===== config.mk =====
export PLATFORM = asap7
export DESIGN_NAME = gecko_compute_sequencer
export DESIGN_NICKNAME = d
export VERILOG_FILES = /design/src/rtl/gecko_compute_sequencer.sv
export SDC_FILE = /design/constraint.sdc
export NUM_CORES = 1
export LEC_CHECK = 0
export BUFFER_PORTS_ARGS = -buffer_cell BUFx2_ASAP7_75t_R
export CAP_MARGIN = 10
export CORE_MARGIN = 0.75
export CORE_UTILIZATION = 40
export CORNER = BC
export CTS_BUF_LIST = BUFx2_ASAP7_75t_R
export CTS_CLUSTER_DIAMETER = 40
export CTS_CLUSTER_SIZE = 28
export DETAILED_ROUTE_END_ITERATION = 8
export PLACE_DENSITY_LB_ADDON = 0.2
export SYNTH_ARGS = -nofsm -noshare
export SYNTH_HDL_FRONTEND = slang
export SYNTH_SLANG_ARGS = --single-unit

===== constraint.sdc =====
# times in ps, capacitances in fF
create_clock -name clk -period 240 [get_ports clk]
set_clock_uncertainty 10 [all_clocks]
set_input_delay 48 -clock clk [delete_from_list [all_inputs] [get_ports clk]]
set_output_delay 48 -clock clk [all_outputs]
set_load 5 [all_outputs]

===== src/rtl/gecko_compute_sequencer.sv =====
// Host-side sequencer for the gecko compute block: streams a program image into the
// block over single-beat AXI writes, then releases the core and supervises its run.
module gecko_compute_sequencer #(
    parameter int                    ADDR_WIDTH       = 32,
    parameter int                    ADDR_SPACE_WIDTH = 13,
    parameter logic [ADDR_WIDTH-1:0] BASE_ADDR        = '0,
    parameter int unsigned           TIMEOUT_CYCLES   = 0
) (
    input  logic                  clk,
    input  logic                  rst,
    input  logic                  start,
    input  logic                  load_valid,
    output logic                  load_ready,
    input  logic [31:0]           load_data,
    input  logic                  load_last,
    output logic                  axi_awvalid,
    input  logic                  axi_awready,
    output logic [ADDR_WIDTH-1:0] axi_awaddr,
    output logic [7:0]            axi_awlen,
    output logic [2:0]            axi_awsize,
    output logic [1:0]            axi_awburst,
    output logic                  axi_wvalid,
    input  logic                  axi_wready,
    output logic [31:0]           axi_wdata,
    output logic [3:0]            axi_wstrb,
    output logic                  axi_wlast,
    input  logic                  axi_bvalid,
    output logic                  axi_bready,
    input  logic [1:0]            axi_bresp,
    output logic                  core_rst,
    input  logic                  finished_flag,
    input  logic                  faulted_flag,
    output logic                  busy,
    output logic                  done,
    output logic [2:0]            status,
    output logic [31:0]           run_cycles
);

    localparam int              IDX_W         = ADDR_SPACE_WIDTH - 2;
    localparam logic [IDX_W-1:0] LAST_IDX     = '1;
    localparam logic [31:0]     TIMEOUT_LIMIT = 32'(TIMEOUT_CYCLES) - 32'd1;

    typedef enum logic [2:0] {
        S_IDLE, S_LOAD, S_WRITE, S_RESP, S_RUN, S_DONE
    } state_t;

    typedef enum logic [2:0] {
        ST_NONE     = 3'd0,
        ST_FINISHED = 3'd1,
        ST_FAULTED  = 3'd2,
        ST_TIMEOUT  = 3'd3,
        ST_AXI_ERR  = 3'd4,
        ST_OVERFLOW = 3'd5
    } status_t;

    state_t           state_q, state_d;
    status_t          status_q, status_d;
    logic [IDX_W-1:0] word_index_q, word_index_d;
    logic [31:0]      run_cycles_q, run_cycles_d;
    logic             load_ready_q, load_ready_d;
    logic             awvalid_q, awvalid_d;
    logic             wvalid_q, wvalid_d;
    logic             bready_q, bready_d;
    logic             core_rst_q, core_rst_d;
    logic [31:0]      wdata_q;
    logic             last_q;
    logic             flags_live;

    always_comb begin
        // NOTE: every signal gets a default before the case so no path leaves it unassigned
        // (which would infer a latch); the defaults hold the registered value.
        state_d      = state_q;
        status_d     = status_q;
        word_index_d = word_index_q;
        run_cycles_d = run_cycles_q;
        load_ready_d = load_ready_q;
        awvalid_d    = awvalid_q;
        wvalid_d     = wvalid_q;
        bready_d     = bready_q;
        core_rst_d   = core_rst_q;
        // run_cycles is cleared on start, so zero marks the first RUN cycle
        flags_live   = (run_cycles_q != 32'd0);

        case (state_q)
            S_IDLE, S_DONE: begin
                if (start) begin
                    state_d      = S_LOAD;
                    load_ready_d = 1'b1;
                    core_rst_d   = 1'b1;
                    word_index_d = '0;
                    status_d     = ST_NONE;
                    run_cycles_d = '0;
                end
            end
            S_LOAD: begin
                if (load_valid && load_ready_q) begin
                    state_d      = S_WRITE;
                    load_ready_d = 1'b0;
                    awvalid_d    = 1'b1;
                    wvalid_d     = 1'b1;
                end
            end
            S_WRITE: begin
                if (awvalid_q && axi_awready) awvalid_d = 1'b0;
                if (wvalid_q && axi_wready)   wvalid_d  = 1'b0;
                if (!awvalid_d && !wvalid_d) begin
                    state_d  = S_RESP;
                    bready_d = 1'b1;
                end
            end
            S_RESP: begin
                if (axi_bvalid && bready_q) begin
                    bready_d = 1'b0;
                    if (axi_bresp != 2'b00) begin
                        status_d = ST_AXI_ERR;
                        state_d  = S_DONE;
                    end else if (last_q) begin
                        state_d    = S_RUN;
                        core_rst_d = 1'b0;
                    end else if (word_index_q == LAST_IDX) begin
                        status_d = ST_OVERFLOW;
                        state_d  = S_DONE;
                    end else begin
                        word_index_d = word_index_q + 1'b1;
                        load_ready_d = 1'b1;
                        state_d      = S_LOAD;
                    end
                end
            end
            S_RUN: begin
                if (run_cycles_q != 32'hFFFF_FFFF) run_cycles_d = run_cycles_q + 32'd1;
                if (flags_live && faulted_flag) begin
                    status_d = ST_FAULTED;
                    state_d  = S_DONE;
                end else if (flags_live && finished_flag) begin
                    status_d = ST_FINISHED;
                    state_d  = S_DONE;
                end else if (TIMEOUT_CYCLES != 0 && run_cycles_q == TIMEOUT_LIMIT) begin
                    status_d = ST_TIMEOUT;
                    state_d  = S_DONE;
                end
            end
            default: state_d = S_IDLE;
        endcase
    end

    // NOTE: sequential state uses non-blocking assignments so every register samples
    // the pre-edge values, independent of process ordering.
    always_ff @(posedge clk or posedge rst) begin
        if (rst) begin
            state_q      <= S_IDLE;
            status_q     <= ST_NONE;
            word_index_q <= '0;
            run_cycles_q <= '0;
            load_ready_q <= 1'b0;
            awvalid_q    <= 1'b0;
            wvalid_q     <= 1'b0;
            bready_q     <= 1'b0;
            core_rst_q   <= 1'b1;
        end else begin
            state_q      <= state_d;
            status_q     <= status_d;
            word_index_q <= word_index_d;
            run_cycles_q <= run_cycles_d;
            load_ready_q <= load_ready_d;
            awvalid_q    <= awvalid_d;
            wvalid_q     <= wvalid_d;
            bready_q     <= bready_d;
            core_rst_q   <= core_rst_d;
        end
    end

    // NOTE: the captured payload has no reset; it is only consumed after a load
    // handshake has written it, so reset would add fan-out for no benefit.
    always_ff @(posedge clk) begin
        if (state_q == S_LOAD && load_valid && load_ready_q) begin
            wdata_q <= load_data;
            last_q  <= load_last;
        end
    end

    assign load_ready  = load_ready_q;
    assign axi_awvalid = awvalid_q;
    assign axi_awaddr  = BASE_ADDR + ADDR_WIDTH'({word_index_q, 2'b00});
    assign axi_awlen   = 8'd0;
    assign axi_awsize  = 3'd2;
    assign axi_awburst = 2'b01;
    assign axi_wvalid  = wvalid_q;
    assign axi_wdata   = wdata_q;
    assign axi_wstrb   = 4'hF;
    assign axi_wlast   = 1'b1;
    assign axi_bready  = bready_q;
    assign core_rst    = core_rst_q;
    assign busy        = (state_q == S_LOAD) || (state_q == S_WRITE) ||
                         (state_q == S_RESP) || (state_q == S_RUN);
    assign done        = (state_q == S_DONE);
    assign status      = status_q;
    assign run_cycles  = run_cycles_q;

endmodule


==> summary.md, run 1 <==
The repair_antennas step left the layout with diodes totalling 0. The run gives -9 ps as the worst-case register-to-register setup slack. The overall fraction of global-route tracks in use is 0.09313.

The tool flagged a number of max-cap violations equal to 0. The floorplan step set the die width to 15.08 um. The critical path goes through OR5x1 > OR3x1 > OR5x1 > NAND2x2 > BUFx6f > OR3x1 > AND2x2. The count of nets left with antenna violations once routing finished came out at 0. The synthesized design spends more area on one cell type than any other, namely DFFASRHQNx1. Dividing the detail-routed via count by the number of cells gives 6.403. The proportion of netlist area held by the largest area contributor is 0.2773.

The first global-routing pass estimated 2747 um of wire. For the worst endpoint required time, the log shows 268 ps. The die covers 227.5 um^2. The run gives 194 um as the total M4 wirelength after detailed routing.

Number of max-slew violations in the final report: 0. The number of synthesized register bits was 87. The starting utilization of the core area came out at 0.4034.

The logs give 2 for the detailed-router iteration count before antenna repair and 732 um for the length of routed wiring on M2. The tools report the endpoint of the worst-slack reg-to-reg timing path as run_cycles[2]. The layout overhead on the synthesized area was 30.24%.

For the worst-skew pair, the clock arrives at the later sink with an insertion delay of 52 ps. The average wire per standard cell was 1.833 um; the worst slew slack as a fraction of its limit was 0.6881. The chip height is 15.08 um, and the number of I/O port buffers is 128. Setup repair after global routing could not meet its margin everywhere.

The routed wire length on M3 is 772 um, and the number of warnings printed during yosys synthesis is 1. Commonest register cell after synthesis: DFFASRHQNx1. A synthesized cell averages 0.1245 um^2. The fraction of registers with async set or reset after synthesis is 0.6207, and the standard-cell row count is 50.

CTS placed an instance of BUFx2 at the clock tree root. The detailed router's first-iteration violation count is 125. In this run the worst path has a maximum fanout of 15. The maximum cell stage delay along the critical path was 49 ps. After synthesis, the netlist uses 38 different library cells.

Once detailed placement completed, the half-perimeter wirelength came to 1359 um. The mapped netlist covers 73.82 um^2. STA classifies the critical path startpoint as a flip-flop. The period utilization came out at 1.036. Yosys instantiated no cell more often than INVx1. The number of CTS-inserted buffers was 9. The highest-delay cell along the critical path was DFFASRHQNx1. The critical path ends at run_cycles[2]. The fraction of layout cells with a size suffix above 1 came out at 0.4002. TritonCTS built the clock tree.

In the final layout, the multi-input gates occupy 34.15 um^2. The flow ran to the end, but the final reports show violations. For the maximum number of pins on one net before global-route repair, the log shows 35. The total count of hold-check failures in the final report came out at 0. The count of boundary I/O pins is 168. The final reports fail on setup timing. The commonest cells after synthesis are INVx1, BUFx2, AO21x1.

The via count of the first global-routing pass was 5674; the number of nets at the end of the flow was 901. The final layout contains routed wiring with a total length of 1763 um. Detailed routing inserted a total of 6160 vias. STA classifies the critical path endpoint as a flip-flop. The sequential cell area fraction in the yosys report came out at 0.4077.

For this run, the top clock speed supported by timing is 4021 MHz. At the pin with the least slew margin, the transition time is 99.82 ps. For the finished layout, the period the worst path requires is 248.7 ps.

The least setup slack across all paths after layout was -8.694 ps. The logs give 183.0 um^2 for the core outline area and 30.09 um^2 for the sequential standard cell area. The H-tree was split into 3 levels. The logs give 593 for the cell count after synthesis and 1011 for the layout filler cell count. The startpoint of the worst-slack reg-to-reg timing path is run_cycles[4]. The worst register-to-register path has a depth of 7. Yosys attributes the largest share of cell area to DFFASRHQNx1, DFFHQNx1, AO21x1, BUFx2, INVx1. The tools report the count of clock tree sinks as 87.

Adding up every negative setup slack in the final design gives -119.7 ps. The final setup violation count was 23. The total power per unit cell area was 27880 nW/um^2; the static power due to leakage was 57.31 nW. Counting along the longest clock path gives a buffer depth of 2. The most critical setup path has its startpoint at run_cycles[4]. Global routing finished with a remaining overflow of 0.

At the worst endpoint, the arrival time is 277 ps. For this run, design rule violations remaining after detail routing come to 0. The min-delay analysis places its worst path in the category input port to flip-flop.

The critical path class is flip-flop to flip-flop. Summing internal, switching and leakage power gives 0.002681 W. The congestion estimate from routability-driven global placement came to 0.6227.

Clock-pin slew was measured on the worst setup and hold paths at 36 ps. The run gives 6.998 mV as the peak ir drop on the vdd network.
## final cells by class
| cell class | count | share of cell area |
|---|---|---|
| flip-flops and latches | 87 | 0.3130 |
| multi-input cells | 336 | 0.3552 |
| inverters | 95 | 0.04337 |
| repair buffers | 235 | 0.1997 |
| well taps | 100 | 0.03033 |
| clock inverters | 7 | 0.009251 |
| clock buffers | 9 | 0.006824 |
| tie cells | 93 | 0.04231 |
## per-stage QoR
stage | worst slack, ps | hold slack [ps] | cell area, um^2 | instances | util
2_1_floorplan | -28.73 | 28.04 | 77.93 | 684 | -
3_3_place_gp | -1.519 | 30.13 | 91.90 | 917 | 0.5022
3_5_place_dp | -4.371 | 31.11 | 91.90 | 917 | 0.5022
4_1_cts | -6.262 | 1.754 | 94.80 | 948 | 0.5181
5_1_grt | -13.70 | 3.065 | 96.14 | 962 | 0.5254
6_report | -8.694 | 7.852 | 96.14 | 962 | 0.5254
## sequential cells by signal, indices dropped and copies added, names as in the netlist, 3 cells and up
| name | count |
|---|---|
| state_q | 3 |
| status | 3 |
| axi_wdata | 32 |
| word_index_q | 11 |
| run_cycles | 32 |
## layer usage
layer  up-vias  share of wire  global-route usage
M5           0          0.036             0.02951
M1        2386              -                   -
M2        3287           0.42              0.2334
M6           0              0                   0
M3         413           0.44              0.1675
M7           -              0                   0
M4          74           0.11             0.02812
## repair_timing
action	4_1_cts	5_1_grt
hold buffers	6	1
endpoints found under the hold margin	4	2
pin swaps	9	12
gates resized for setup	3	6
gates cloned	0	1
setup buffers	9	12
setup endpoints to repair	36	38
## power breakdown
group,total (W),internal (W),switching [W]
clock,0.000295,0.0000762,0.000218
sequential,0.000736,0.000675,0.0000611
combinational,0.00165,0.000713,0.000937
total,0.00268,0.00146,0.00122
## worst min path at each step
stage	from	endpoint	slack, ps	cells past startpoint
2_1_floorplan	status[0]	status[0]	28	1
6_report	load_data[24]	axi_wdata[24]	8	3
3_5_place_dp	status[0]	status[0]	31	1
4_1_cts	rst	run_cycles[7]	2	2
3_3_place_gp	status[0]	status[0]	30	1
5_1_grt	load_data[26]	axi_wdata[26]	3	3
## cell families (layout without fill, tap and decap cells)
| kind of cell | after synthesis | after routing | synth area share |
|---|---|---|---|
| flops | 87 | 87 | 0.4077 |
| compound gates | 155 | 155 | 0.2258 |
| xor+xnor | 3 | 3 | 0.006715 |
| fa+ha+maj | 2 | 2 | 0.003555 |
| buf+inv | 169 | 346 | 0.1331 |
| other cells | 2 | 93 | 0.001185 |
| simple gates | 175 | 176 | 0.2220 |
## worst max-delay path: cells and delay by family, from the launching register on
kind | cells | cell delay (ps)
simple gates | 6 | 154
flops | 1 | 49
buf+inv | 1 | 18
## layout by cell type, fill, tap and decap left out, drive strengths merged, types with 2 or more instances in the layout
cell	instances
BUF	244
INV	101
AO21	62
TIEHI	61
DFFASRHQN	54
AND2	41
DFFHQN	33
TIELO	32
OR3	31
OAI21	27
OA21	22
OR4	22
NOR2	18
AOI21	16
NAND2	16
AND4	12
AND3	11
OR2	10
OR5	9
OA211	6
AOI211	6
AO22	6
AND5	4
AO32	3
AOI22	3
XNOR2	3
MAJ	2
OAI22	2
Note: power is estimated with default switching activity, not from simulation.
==> run 2, diff against run 1 <==
==> constraint.sdc (replaced) <==
# times in ps, capacitances in fF
create_clock -name clk -period 240 [get_ports clk]
set_clock_uncertainty 10 [all_clocks]
set_input_delay 48 -clock clk [delete_from_list [all_inputs] [get_ports clk]]
set_output_delay 48 -clock clk [all_outputs]
set_load 10 [all_outputs]
==> run 2 against run 1 <==
Effect of this change:
- the run still ends with setup timing unresolved
- flip-flop and latch count stayed put
- combinational power is 16% higher
- core utilization is 0.61 points lower
- clock power is 11% lower
- die area stayed put
- critical endpoint is now run_cycles[30]
- sequential share of layout area is 0.36 points higher
- global-route usage is 0.051 points lower
- highest routed layer unchanged
==> summary.md, run 2 (synthesis gave the netlist of run 1 again) <==
For the total M4 wirelength after detailed routing, the log shows 188 um (-3.1%). The type of destination of the critical path was a flip-flop. The uppermost signal routing layer after detailed routing is M5.

The logs give 716 um (-2.2%) for the length of routed wiring on M2 and 7.294 mV (+4.2%) for the peak ir drop on the vdd network. The layout filler cell count was 1039 (+2.8%); the half-perimeter wire length of the detailed placement result was 1344 um (-1.1%). The via count was 6141 (-0.31%). The cell count along the critical path came out at 7 (unchanged). Critical path class: flip-flop to flip-flop.

The overall fraction of global-route tracks in use came out at 0.09262 (-0.0005121). The number of cells on the worst reg-to-reg path works out to 7 (unchanged). On the critical path the largest part of the delay comes from simple AND/OR/NAND/NOR gates. The chip height came out at 15.08 um (unchanged). The full die area came out at 227.5 um^2 (unchanged). The run gives 3 (+1) as the detailed-router iteration count before antenna repair. For the static power due to leakage, the log shows 55.98 nW (-2.3%).

STA classifies the critical path startpoint as a flip-flop. The type of the tightest min-delay check was input port to async pin. Final global-route overflow total: 0 (unchanged). The final critical-path required period is 251.5 ps (+2.837 ps). The run gives 168 (unchanged) as the count of boundary I/O pins. The number of nets at the end of the flow came out at 891 (-1.1%). The logs give 0 (unchanged) for the number of nets with antenna violations after detailed routing and 279 ps (about the same) for the critical path arrival. The final setup violation count came out at 28 (+22%).

The slew at the pin with the worst max-slew slack came out at 105.9 ps (+6.063 ps). The average wire per standard cell was 1.832 um (about the same); the number of CTS-inserted buffers was 9 (unchanged). The number of H-tree levels came out at 3 (unchanged).

The via count of the first global-routing pass is 5678 (+0.070%). The flow ran to the end, but the final reports show violations. The tools report the starting utilization of the core area as 0.4034 (unchanged). The pre-CTS setup slack was -7.240 ps (-2.869 ps); the total power per unit cell area was 30690 nW/um^2 (+10%). The final total negative setup slack is -161.0 ps (-41.31 ps). The logs give 183.0 um^2 (unchanged) for the core outline area and 51 ps (about the same) for the latest clock arrival within the worst-skew pair. The total wire length after detailed routing was 1744 um (-1.1%); the number of buffers on the longest clock path was 2 (unchanged). The least setup slack across all paths after layout came out at -11.53 ps (-2.837 ps). The placed instance count was 914 (-0.33%); the via-per-instance ratio was 6.451 (+0.74%). The total of max-cap violations was 0 (unchanged); the clock input transition at the sequential cells of the worst setup and hold paths was 32 ps (-4 ps). The upper clock frequency limit came out at 3976 MHz (-1.1%). The final reports fail on setup timing.

The fraction of layout cells with a size suffix above 1 was 0.3908 (-0.009387). Walking the worst path, the cells encountered are OR5x1 > OR3x1 > BUFx3 > OR3x1 > OR4x1 > OAI21x1 > OA21x2. Buffer type at the clock tree root: BUFx2. The number of non-filler instances in the completed layout is 952 (-1.0%), and the width of the die is 15.08 um (unchanged).

The worst slew slack as a fraction of its limit is 0.6691 (-0.01895), and the routed wire length on M3 is 773 um (+0.13%). For the final hold slack, the log shows 7.136 ps (-0.7158 ps). The worst endpoint required time is 267 ps (about the same). The period utilization was 1.048 (+0.01182).

Leaving out fill and tap cells, the most frequent cell in the layout is BUFx2. Setup repair after global routing could not meet its margin everywhere. The run gives 0 (unchanged) as the number of max-slew violations in the final report. The run gives 36 (+2.9%) as the maximum number of pins on one net before global-route repair. The number of I/O port buffers was 128 (unchanged); the total count of hold-check failures in the final report was 0 (unchanged). The post-detailed-route DRC marker count was 0 (unchanged).

The maximum cell stage delay along the critical path is 47 ps (about the same). TritonCTS built the clock tree. The slowest stage of the critical path is the DFFASRHQNx1 cell. In the layout the commonest cells are BUFx2, INVx1, BUFx3. The first-pass GRT wire length came out at 2718 um (-1.1%).

Among the stages of the critical path, the cell type that occurs most often is OR3x1. The layout overhead on the synthesized area is 28.74%, and the detailed router's first-iteration violation count is 94 (-25%). The tools report the count of antenna diodes in the layout as 0 (unchanged). The count of clock tree sinks is 87 (unchanged), and the largest fanout on the critical path is 9 (-6).

The buffers plus inverters on the worst setup path is 1 (unchanged), and the standard-cell row count is 50 (unchanged). The weighted congestion at the end of routability-driven global placement came out at 0.6110 (-1.9%).
==> run 2: what timing repair did <==
item | CTS | global route
setup endpoints to repair | 37 | 42
endpoints found under the hold margin | 3 | 3
pin swaps | 11 | 11
setup buffers | 9 | 6
hold buffers | 3 | 3
resized for setup | 9 | 3
cloned | 1 | 0
==> run 2: through the flow <==
stage	instance area, um^2	power, W	utilization
floorplan	77.94	0.002207	-
global route	95.03	0.003006	0.5194
finish	95.03	0.002916	0.5194
detailed placement	91.64	0.002561	0.5008
global placement	91.64	0.002555	0.5008
CTS	94.13	0.002877	0.5144
==> run 2: final cells by class <==
type / count / area [um^2] / area share
multi-input cells: 335 / 34.03 / 0.3581
flip-flops and latches: 87 / 30.09 / 0.3167
repair buffers: 226 / 18.60 / 0.1958
inverters: 95 / 4.170 / 0.04388
tie cells: 93 / 4.068 / 0.04280
well taps: 100 / 2.916 / 0.03068
clock buffers: 9 / 0.6561 / 0.006904
clock inverters: 7 / 0.4957 / 0.005216
==> run 2: worst paths after layout <==
path                               start  slack (ps)              to
max                        run_cycles[0]         -12  run_cycles[30]
min                                  rst           7       status[0]
max reg2reg                run_cycles[0]         -12  run_cycles[30]
min reg2reg                    status[0]          30       status[0]
max in group asynchronous            rst         147  run_cycles[27]
min in group clk           load_data[12]           9   axi_wdata[12]
==> run 2: metal layers <==
| metal | vias up | track usage |
|---|---|---|
| M4 | 76 | 0.02428 |
| M6 | 0 | 0 |
| M1 | 2364 | - |
| M5 | 0 | 0.03188 |
| M7 | - | 0 |
| M2 | 3269 | 0.2281 |
| M3 | 432 | 0.1707 |
==> run 2: worst reg2reg max path: stages (launching register included) <==
cell and delay, ps:
DFFASRHQNx1 47, OR5x1 44, OR3x1 31, BUFx3 22
OR3x1 26, OR4x1 31, OAI21x1 10, OA21x2 17
==> run 2: power by group <==
group | leakage, nW | switching (W) | internal [W] | total [W]
Sequential | 10.8 | 0.0000651 | 0.000675 | 0.000740
Clock | 0.718 | 0.000197 | 0.0000659 | 0.000263
Combinational | 44.4 | 0.00119 | 0.000721 | 0.00191
==> run 3, diff against run 2 <==
--- a/config.mk
+++ b/config.mk
@@ -8,7 +8,7 @@
 export BUFFER_PORTS_ARGS = -buffer_cell BUFx2_ASAP7_75t_R
 export CAP_MARGIN = 10
 export CORE_MARGIN = 0.75
-export CORE_UTILIZATION = 40
+export CORE_UTILIZATION = 47
 export CORNER = BC
 export CTS_BUF_LIST = BUFx2_ASAP7_75t_R
 export CTS_CLUSTER_DIAMETER = 40
==> run 3 against run 2 <==
Effect of this change:
- the run still ends with setup timing unresolved
- core utilization rose by 9.7 points
- critical path depth unchanged
- maximum frequency is 1.7% higher
- count of clock-buffer cells in the layout unchanged
- register-to-register slack gained 4 ps
- via count grew 0.80%
- combinational power about the same
- final area up 0.51%
- clock power grew 17%
- die area fell by 13%
- global-route usage rose by 1.4 points
- critical endpoint is now run_cycles[13]
==> summary.md, run 3 (synthesis gave the netlist of run 1 again) <==
Number of I/O port buffers: 128 (unchanged). The library cell used most frequently in the layout, excluding fill and tap cells, is BUFx2. The latest clock arrival within the worst-skew pair was 52 ps (+2 ps); the detailed router's first-iteration violation count was 183 (+95%).

The fraction of layout cells with a size suffix above 1 is 0.3993 (+0.008452). The worst endpoint required time is 269 ps (+2 ps), and the peak ir drop on the vdd network is 8.751 mV (+20%). The width of the die was 14.03 um (-7.0%). The tools report the number of H-tree levels as 3 (unchanged).

Total wire length after detailed routing: 1737 um (-0.40%). The worst-case register-to-register setup slack is -7 ps (+4 ps). Maximum number of pins on one net before global-route repair: 35 (-2.8%).

The tools report the overall fraction of global-route tracks in use as 0.1069 (+0.01425). The run gives 56.88 nW (+1.6%) as the static power due to leakage. Number of nets at the end of the flow: 893 (+0.22%). Via count of the first global-routing pass: 5637 (-0.72%).

The chip height was 14.03 um (-7.0%). The category of the worst setup path launch point is a flip-flop. Total power per unit cell area: 31000 nW/um^2 (+1.0%).

For the starting utilization of the core area, the log shows 0.4765 (+0.07305). The tools report the type of destination of the critical path as a flip-flop. The final global-route overflow total was 0 (unchanged).

The tools report the placed cell area as 90.82 um^2 (-0.89%). For the count of antenna diodes in the layout, the log shows 0 (unchanged). The critical path class was flip-flop to flip-flop. The largest fanout on the critical path came out at 11 (+2).

The critical path arrival came out at 277 ps (-2 ps). The endpoint of the worst-slack reg-to-reg timing path is run_cycles[13]. The number of cells on the worst reg-to-reg path is 7 (unchanged). The worst register-to-register path begins at run_cycles[25]. For the detailed-router iteration count before antenna repair, the log shows 4 (+1). The via-per-instance ratio is 6.543 (+1.4%), and the clock input transition at the sequential cells of the worst setup and hold paths is 37 ps (+6 ps).

Setup repair after global routing could not meet its margin everywhere. The run gives 154.9 um^2 (-15%) as the core outline area. The M3 track demand over resource in global routing came out at 0.1949 (+0.02425). Full die area: 196.9 um^2 (-13%).

The via count was 6190 (+0.80%); the layout filler cell count was 851 (-18%). After global routing, the most crowded layer is M2. The number of buffers on the longest clock path was 2 (unchanged); the period utilization was 1.031 (-0.01735). The least setup slack across all paths after layout came out at -7.366 ps (+4.165 ps). In this run the worst setup path terminates at run_cycles[13].

The tools report the core occupancy in the finished layout as 0.6165 (+0.09714). The tightest min-delay check is of the input port to flip-flop type. The final reports fail on setup timing. The pre-CTS setup slack came out at -3.611 ps (+3.629 ps). For the number of max-slew violations in the final report, the log shows 0 (unchanged). For the total of max-cap violations, the log shows 0 (unchanged). The average wire per standard cell was 1.836 um (+0.23%); the count of clock tree sinks was 87 (unchanged). Cell area after layout: 95.51 um^2 (+0.51%).

The run gives 0.6743 (+0.005204) as the worst slew slack as a fraction of its limit. Upper clock frequency limit: 4043 MHz (+1.7%). The launch point of the worst path is run_cycles[25]. The slew at the pin with the worst max-slew slack came out at 104.2 ps (-1.665 ps). TritonCTS built the clock tree. The final critical-path required period works out to 247.4 ps (-4.165 ps). The post-detailed-route DRC marker count came out at 0 (unchanged). The logs give 0.6284 (+2.8%) for the weighted congestion at the end of routability-driven global placement and 0.03267 (+0.008398) for the M4 routing resource usage after global routing. The tree is rooted in a BUFx2. Count of boundary I/O pins: 168 (unchanged). In the layout the commonest cells are BUFx2, INVx1, BUFx3. The logs give 46 (-8.0%) for the standard-cell row count and 2706 um (-0.44%) for the first-pass GRT wire length. Number of CTS-inserted buffers: 9 (unchanged).

Compared with the post-synthesis result, the final layout area differs by 29.39%. The final setup violation count was 26 (-7.1%). The worst hold path begins at load_data[26]. The logs give 0 (unchanged) for the total count of hold-check failures in the final report and 0.2640 (+0.03586) for the global-route track usage on M2. The half-perimeter wire length of the detailed placement result was 1335 um (-0.68%).

The flow ran to the end, but the final reports show violations. The number of nets with antenna violations after detailed routing was 0 (unchanged).
run 3: worst min-delay path by stage:
stage / endpoint / slack, ps / cells past startpoint
global placement: status[0] / 30 / 1
detailed placement: status[0] / 30 / 1
finish: axi_wdata[26] / 7 / 3
global route: axi_wdata[26] / 0.6 / 3
CTS: axi_awvalid / 1 / 2
floorplan: status[0] / 28 / 1
run 3: where the power goes:
part	switching (W)	internal [W]	total, W
combinational	0.00120	0.000713	0.00191
clock	0.000227	0.0000813	0.000308
sequential	0.0000658	0.000675	0.000741
total	0.00149	0.00147	0.00296
run 3: what timing repair did:
item | 4_1_cts | 5_1_grt
resized for setup | 12 | 15
setup buffers | 19 | 2
hold buffers | 6 | 1
endpoints found under the hold margin | 4 | 1
endpoints found under the setup margin | 34 | 70
pin swaps | 14 | 12
run 3: critical path, stage by stage, from the launching register on:
cell and delay [ps]:
DFFASRHQNx1 49, OR4x1 31, OR5x1 37, OR5x1 41, NAND2x2 14, BUFx6f 18, AO21x1 15, OA21x2 16
run 3: routing by layer:
layer  routed length (um)  vias to the layer above  share of wire
M7                      0                        -              0
M6                      0                        0              0
M2                    668                     3265           0.38
M5                     58                        0          0.033
M3                    768                      479           0.44
M4                    241                       79           0.14
M1                      -                     2367              -
run 3: area by class of cell:
cell class / count / area [um^2] / area share
well taps: 92 / 2.683 / 0.02809
tie cells: 93 / 4.068 / 0.04259
multi-input cells: 335 / 34.09 / 0.3569
flip-flops and latches: 87 / 30.09 / 0.3151
clock buffers: 9 / 0.6561 / 0.006869
clock inverters: 7 / 0.9914 / 0.01038
repair buffers: 228 / 18.74 / 0.1962
inverters: 95 / 4.199 / 0.04396
run 3: stage by stage:
stage	setup TNS (ps)	std cells	total power, W	hold slack (ps)
2_1_floorplan	-653.4	684	0.002207	28.04
3_3_place_gp	0	902	0.002512	29.63
3_5_place_dp	-18.20	902	0.002523	30.22
4_1_cts	-49.15	943	0.002922	1.493
5_1_grt	-304.2	946	0.003048	0.6056
6_report	-100.8	946	0.002961	7.092
